===== config.mk =====
export PLATFORM = asap7
export DESIGN_NAME = pwm_duty_ramp
export DESIGN_NICKNAME = d
export VERILOG_FILES = /design/src/rtl/pwm_duty_ramp.sv
export SDC_FILE = /design/constraint.sdc
export NUM_CORES = 1
export LEC_CHECK = 0
export ABC_AREA = 1
export ABC_CLOCK_PERIOD_IN_PS = 520
export BUFFER_PORTS_ARGS = -buffer_cell BUFx2_ASAP7_75t_R
export CELL_PAD_IN_SITES_DETAIL_PLACEMENT = 1
export CELL_PAD_IN_SITES_GLOBAL_PLACEMENT = 1
export CORE_UTILIZATION = 30
export CORNER = BC
export DETAILED_ROUTE_END_ITERATION = 6
export GPL_TIMING_DRIVEN = 0
export HOLD_SLACK_MARGIN = 3.0
export PLACE_DENSITY_LB_ADDON = 0.1
export SLEW_MARGIN = 5
export SYNTH_ARGS = -nofsm -noshare
export SYNTH_HDL_FRONTEND = slang
export SYNTH_SLANG_ARGS = --single-unit

===== constraint.sdc =====
# times in ps, capacitances in fF
create_clock -name clk -period 520 [get_ports clk]
set_clock_uncertainty 5 [all_clocks]
set_input_delay 104 -clock clk [delete_from_list [all_inputs] [get_ports clk]]
set_output_delay 104 -clock clk [all_outputs]
set_load 5 [all_outputs]

===== src/rtl/pwm_duty_ramp.sv =====
// Soft-start duty slew limiter: walks duty toward a latched target by STEP every DIV PWM periods.
// Optional build macro PWM_RAMP_LIMIT_EN clamps the latched target (and so duty) to MAX_DUTY.
module pwm_duty_ramp #(
  parameter int WIDTH    = 8,
  parameter int STEP     = 4,
  parameter int DIV      = 2,
  parameter int MAX_DUTY = 200
) (
  input  logic             clk,
  input  logic             rst_n,
  input  logic             ena,
  input  logic [WIDTH-1:0] target,
  input  logic             target_vld,
  input  logic             period_end,
  output logic [WIDTH-1:0] duty,
  output logic             duty_load,
  output logic             busy,
  output logic             at_target
);

  // Handshake: target_vld and period_end are single-cycle strobes qualified by ena;
  // duty_load is a one-cycle strobe telling the PWM core to take duty at its next period start.

  localparam int CW = (DIV > 1) ? $clog2(DIV) : 1;
  localparam logic [CW-1:0]  DIV_LAST = CW'(DIV - 1);
  localparam logic [WIDTH:0] STEP_W   = (WIDTH + 1)'(STEP);

  if (STEP < 1 || STEP >= (2 ** WIDTH) || DIV < 1 || MAX_DUTY < 0 || MAX_DUTY >= (2 ** WIDTH))
  begin : g_bad_params
    $error("pwm_duty_ramp: illegal STEP/DIV/MAX_DUTY for WIDTH");
  end

  typedef enum logic {IDLE, RAMP} state_t;

  state_t           state, state_nxt;
  logic [CW-1:0]    div_cnt, div_cnt_nxt;
  logic [WIDTH-1:0] duty_q, duty_nxt, tgt_q, tgt_nxt, tgt_in, stepped;
  logic [WIDTH:0]   up_sum, down_lim;
  logic             load_q, load_nxt;

  // Target as it will be latched
  always_comb begin
`ifdef PWM_RAMP_LIMIT_EN
    tgt_in = (target > WIDTH'(MAX_DUTY)) ? WIDTH'(MAX_DUTY) : target;
`else
    tgt_in = target;
`endif
  end

  // One step toward tgt_q, computed one bit wider so neither direction can wrap
  always_comb begin
    up_sum   = {1'b0, duty_q} + STEP_W;
    down_lim = {1'b0, tgt_q} + STEP_W;
    stepped  = duty_q;
    if (duty_q < tgt_q) begin
      stepped = (up_sum > {1'b0, tgt_q}) ? tgt_q : up_sum[WIDTH-1:0];
    end else if (duty_q > tgt_q) begin
      stepped = ({1'b0, duty_q} < down_lim) ? tgt_q : (duty_q - STEP_W[WIDTH-1:0]);
    end
  end

  always_comb begin
    state_nxt   = state;
    div_cnt_nxt = div_cnt;
    duty_nxt    = duty_q;
    tgt_nxt     = tgt_q;
    load_nxt    = 1'b0;
    if (ena) begin
      if (target_vld) tgt_nxt = tgt_in;
      if (state == RAMP && period_end) begin
        if (div_cnt == DIV_LAST) begin
          div_cnt_nxt = '0;
          duty_nxt    = stepped;   // uses the old tgt_q even if a retarget lands now
          load_nxt    = 1'b1;
        end else begin
          div_cnt_nxt = div_cnt + CW'(1);
        end
      end
      state_nxt = (duty_nxt == tgt_nxt) ? IDLE : RAMP;
      if (state_nxt == IDLE) div_cnt_nxt = '0;
    end
  end

  always_ff @(posedge clk) begin
    if (!rst_n) begin
      state   <= IDLE;
      div_cnt <= '0;
      duty_q  <= '0;
      tgt_q   <= '0;
      load_q  <= 1'b0;
    end else begin
      state   <= state_nxt;
      div_cnt <= div_cnt_nxt;
      duty_q  <= duty_nxt;
      tgt_q   <= tgt_nxt;
      load_q  <= load_nxt;
    end
  end

  assign duty      = duty_q;
  assign duty_load = load_q;
  assign busy      = (state == RAMP);
  assign at_target = (state == IDLE);

endmodule

Word-level counts from Yosys, hierarchy flattened
Index checks and enable logic that the tools add are counted.
W data, S select, Z words.
{"block": "op_classes", "addsub": 4, "n_mul": 0, "div": 0, "n_lt_le_gt_ge": 4, "eq_ne": 1, "shifts": 0, "n_mux": 14, "n_bitwise": 1, "reduce_logical": 4}
{"operator": "$mux W8", "count": 9}
{"operator": "$add A8 B3 Y9 const B", "count": 2}
{"operator": "$gt A9 B8 Y1", "count": 1}
{"operator": "$lt A8 B9 Y1", "count": 1}
{"operator": "$eq A8 B8 Y1", "count": 1}
{"operator": "$gt A8 B8 Y1", "count": 1}
{"operator": "$lt A8 B8 Y1", "count": 1}
{"operator": "$sub A8 B3 Y8 const B", "count": 1}
{"operator": "$mux W1", "count": 5}
{"operator": "$reduce_and A3 Y1", "count": 1}
{"operator": "$reduce_and A2 Y1", "count": 1}
{"operator": "$reduce_bool A2 Y1", "count": 1}
{"operator": "$add A1 B1 Y1 const B", "count": 1}
{"operator": "$logic_and A1 B1 Y1", "count": 1}
{"operator": "$not A1 Y1", "count": 1}
{"block": "totals", "regBits": 19, "latchBits": 0, "ram_bits": 0, "rom_bits": 0, "inputBits": 13, "output_inout_bits": 11, "elab_cells": 33, "n_memories": 0}

Logic depth before layout (Yosys ltp)
{"block": "logic_depth", "ltp_word": 11, "mapped_depth": 21, "ltp_nobuf": 19}

Worst setup path after synthesis
Ideal clock, no wire load.
{"block": "synth_timing", "path_type": "register -> register", "startpoint": "register duty_q[4] (netlist: duty[4])", "endpoint": "register state (netlist: busy)", "arrival_time_ps": 302.1, "required_time_ps": 499.8, "setup_slack_ps": 197.7, "path_stages_with_launch": 19, "synth_period_minus_slack_ps": 322.3, "cell_sequence": "DFFHQNx1 > INVx5 > BUFx12f > XOR2x2 > AOI21x1 > NAND2x1 > NOR3x1 > NAND3x1 > OAI21x1 > BUFx6f > OAI21x1 > NOR2x1 > OAI21x1 > NAND2x1 > NAND2x1 > NOR2x1 > NAND2x1 > NOR2x1 > AOI21x1"}
{"block": "synth_via", "elab_chain_len": 9, "word_cells_on_any_way": 15, "cone_classes": "2 x add/sub; 4 x order compare; 1 x eq/ne; 8 x mux"}
{"item": "start, declared", "line": "37", "text": "logic [WIDTH-1:0] duty_q, duty_nxt, tgt_q, tgt_nxt, tgt_in, stepped;"}
{"item": "start signal, assigned", "line": "94", "text": "duty_q <= duty_nxt;"}
{"item": "$add A8 B3 Y9 (tied with other cells)", "line": "52", "text": "up_sum = {1'b0, duty_q} + STEP_W;"}
{"item": "$gt A9 B8 Y1 or $mux W8 (tied branches)", "line": "56, 58"}
{"item": "$mux W8, on equally long branches", "line": "56, 57"}
{"item": "$mux W8", "line": "55", "text": "if (duty_q < tgt_q) begin"}
{"item": "$mux W8", "line": "71", "text": "if (div_cnt == DIV_LAST) begin"}
{"item": "$mux W8 *", "line": "70", "text": "if (state == RAMP && period_end) begin"}
{"item": "$mux W8 *", "line": "68", "text": "if (ena) begin"}
{"item": "$eq A8 B8 Y1 *", "line": "79", "text": "state_nxt = (duty_nxt == tgt_nxt) ? IDLE : RAMP;"}
{"item": "$mux W1 *", "line": "79"}
{"item": "end signal, assigned", "line": "92", "text": "state <= state_nxt;"}
{"item": "end, declared", "line": "35", "text": "state_t state, state_nxt;"}
Mark *: on every way between the ends. The rest lies on a longest branch, timed or not. The select of a mux whose other input is x is not followed.
A chain may end at the register's enable or synchronous reset.

Final worst setup path
Ends and elaborated chain as after synthesis.

==> out/results.tsv <==
stage	metric	value	unit
outcome	status	complete, no violations	
worst_setup_path	CP most frequent cell	NAND2x1	
synthesis	async set-reset flop share out of synthesis	0	%
floorplanning	Initial Utilization	31.1	%
detailed_routing	DR vias/cell	6.33	
detailed_routing	M3 WL post-DR	571	µm
synthesis	Yosys top cell area share	12.9	%
cts	Setup Buffers After CTS	0	
synthesis	Post-Syn Nets	404	
power_and_ir_drop	Logic pwr share	53.0	%
power_and_ir_drop	Power Dens Cells	4250	nW/µm²
cells_and_area	Layout area overhead	10.3	%
worst_setup_path	critical path class	flop to flop	
global_routing	first-pass GRT wire length	1700	µm
detailed_routing	DRT iter0 DRCs	31	
place	dpl cells	498	
worst_setup_path	crit-path max cell delay	60	ps
timing	RSZ-0062 raised after global routing	no	
synthesis	Yosys reg bits	19	
timing	Final Hold Vio Count	0	
power_and_ir_drop	internal power	0.114	mW
power_and_ir_drop	Flop pwr share	29.2	%
timing	fin crit share	68.7	%
timing	FMAX	2800	MHz
synthesis	Cells after Synth	391	
place	Placer Congestion	0.541	
detailed_routing	routed wl M4	26	µm
timing	clock period minus worst slack	357	ps
cells_and_area	Total Nets Final	430	
cells_and_area	Non-Filler Instances	502	
cts	worst-skew pair later-pin latency	40	ps
worst_setup_path	CP Max Fanout	10	
place	# port buffers	21	
worst_setup_path	worst endpoint data arrival time	384	ps
floorplanning	num rows	43	
timing	Setup-failing EPs final	0	
floorplanning	Die Span Y	14.0	µm
global_routing	vias in the first global route	3166	
detailed_routing	drt total wl	1080	µm
detailed_routing	detailed-route via count	3178	
cts	clock root buffer	BUFx4	
synthesis	mapped cell area	42.9	µm²
synthesis	cell with the most instances after synthesis	NAND2x1	
detailed_routing	first-pass iteration count of the detailed router	3	
detailed_routing	WL per Instance	2.16	µm
worst_setup_path	CP Capture Type	flop	
detailed_routing	M2 Routed Length	470	µm
min_path	Hold WC Path Type	flop to flop	
synthesis	sequential area share after synthesis	12.9	%
worst_setup_path	crit path launch type	flop	
timing	Post-Route Setup TNS	0	ps
cts	CTS Buf Count	3	
floorplanning	core area	138	µm²
global_routing	GR Util All Layers	7.03	%
power_and_ir_drop	Max rail drop VDD	1290	µV
worst_setup_path	Slowest-stage cell, CP	DFFHQNx1	
synthesis	Ys Warns	1	
floorplanning	Die Width	14.0	µm
run	max_cap viols	0	
detailed_routing	Antenna Violating Nets Remaining	0	
power_and_ir_drop	Psw	0.0867	mW
worst_setup_path	data required time of the worst path	547	ps
cts	H-tree lvl count	1	
synthesis	Synth top cells by count	58 x NAND2x1, 46 x NOR2x1, 44 x INVx1, 41 x AOI21x1, 29 x OAI21x1	
detailed_routing	# DRC	0	
worst_setup_path	CP Cell Sequence	INVx5 -> BUFx12f -> XOR2x2 -> AOI21x1 -> NAND2x1 -> NOR3x1 -> NAND3x1 -> OAI21x1 -> BUFx6f -> OAI21x1 -> NOR2x1 -> OAI21x1 -> NAND2x1 -> NAND2x1 -> NOR2x1 -> NAND2x1 -> NOR2x1 -> AOI21x1	
cells_and_area	Layout fillers	878	
cts	post_cts resized	0	
timing	slew margin rel.	77.0	%
worst_setup_path	WP buf/inv	3	
power_and_ir_drop	switching part of the total power	43.1	%
power_and_ir_drop	Static Leak	31.3	nW
cells_and_area	share of cells above drive strength 1	29.3	%
cts	Clock Sinks	19	
cts	TritonCTS clock tree	done	
synthesis	area leader, netlist	DFFHQNx1	
timing	Worst Tran Pin Value	73.5	ps
synthesis	ys flop type	DFFHQNx1	
cells_and_area	Inserted Diodes	0	
floorplanning	IO Count	24	
synthesis	syn avg cell area	0.110	µm²
global_routing	largest net degree at the start of global routing	11	
cts	CTS Hold Bufs	0	
timing	Final Max Tran Viols	0	
cts	Max Root-Sink Buffers	2	
floorplanning	die area	195	µm²
global_routing	grt total ovfl	0	
place	hpwl dp	887	µm
cts	clock-pin slew on the worst setup and hold paths	18	ps
synthesis	Synth area leaders	DFFHQNx1 13%, NAND2x1 12%, AOI21x1 11%	
synthesis	Synth cell types	31	
power_and_ir_drop	clock power share	17.8	%
worst_setup_path	family with the most delay on the worst path	simple AND/OR/NAND/NOR gates	
power by group through the flow:
| stage | registers, mW | logic (mW) | clock network (mW) |
|---|---|---|---|
| after global placement | 0.0606 | 0.107 | 0 |
| after floorplan | 0.0609 | 0.0930 | 0 |
| after global routing | 0.0586 | 0.113 | 0.0388 |
| after CTS | 0.0586 | 0.108 | 0.0364 |
| final | 0.0586 | 0.107 | 0.0358 |
| after detailed placement | 0.0606 | 0.108 | 0 |
state kept, by name, indices dropped and copies added (netlist names):
name       count
busy           1
div_cnt        1
duty           8
duty_load      1
tgt_q          8
tightest hold or removal path: stages, from the launching register on:
cell	delay (ps)
DFFHQNx1	39
AO21x1	14
AOI21x1	5
routing by layer:
metal | GRT usage, % | share of wire [%]
M7 | 0 | 0
M6 | 0 | 0
M5 | 1.21 | 1.4
M4 | 0.633 | 2.4
M3 | 15.6 | 53
M2 | 16.1 | 43
final cells by class:
class                      count  area [µm²]  area share [%]
buffer                        23        2.49            5.27
clock buffer                   4       0.379           0.802
sequential                    19        5.54            11.7
inverter                      56        2.71            5.74
multi-input combinational    293        32.1            67.9
tap                           86        2.51            5.30
timing repair buffer          21        1.53            3.24
stage by stage:
step | worst slack [ps] | area, µm² | hold slack (ps) | power [mW] | utilization [%]
floorplan | 198 | 42.9 | 38.9 | 0.154 | -
global placement | 165 | 46.9 | 40.1 | 0.168 | 34.0
detailed placement | 163 | 46.9 | 40.3 | 0.168 | 34.0
CTS | 164 | 47.3 | 41.0 | 0.203 | 34.3
global route | 148 | 47.3 | 44.4 | 0.210 | 34.3
finish | 163 | 47.3 | 40.7 | 0.201 | 34.3
cells by family (layout without fill, tap and decap cells):
logic type	Yosys count	count (layout)	synth area share (%)
flops	19	19	12.9
buf+inv	79	104	12.1
compound gates	121	121	31.3
simple gates	157	157	38.0
xor+xnor	15	15	5.65
path summary, 6_finish.rpt:
kind	startpoint	to	slack, ps	depth (start not counted)
max	duty[4]$_SDFFE_PN0P_	busy$_SDFFE_PN0P_	163	18
min	div_cnt$_SDFFE_PN0P_	div_cnt$_SDFFE_PN0P_	41	2
max reg2reg	duty[4]$_SDFFE_PN0P_	busy$_SDFFE_PN0P_	163	18
min reg2reg	div_cnt$_SDFFE_PN0P_	div_cnt$_SDFFE_PN0P_	41	2
placed cells by master (no fill, tap or decap), drive strengths merged, types with 7 or more instances in the layout:
master  Yosys  routed
NOR3       10      10
INV        56      56
AND3        7       7
OA21       19      19
AND2       13      13
BUF        23      48
NAND3      12      12
OAI21      29      29
AO21       23      23
NAND2      61      61
AOI21      41      41
XOR2       11      11
NOR2       54      54
DFFHQN     19      19
(Power assumes the default switching activity.)
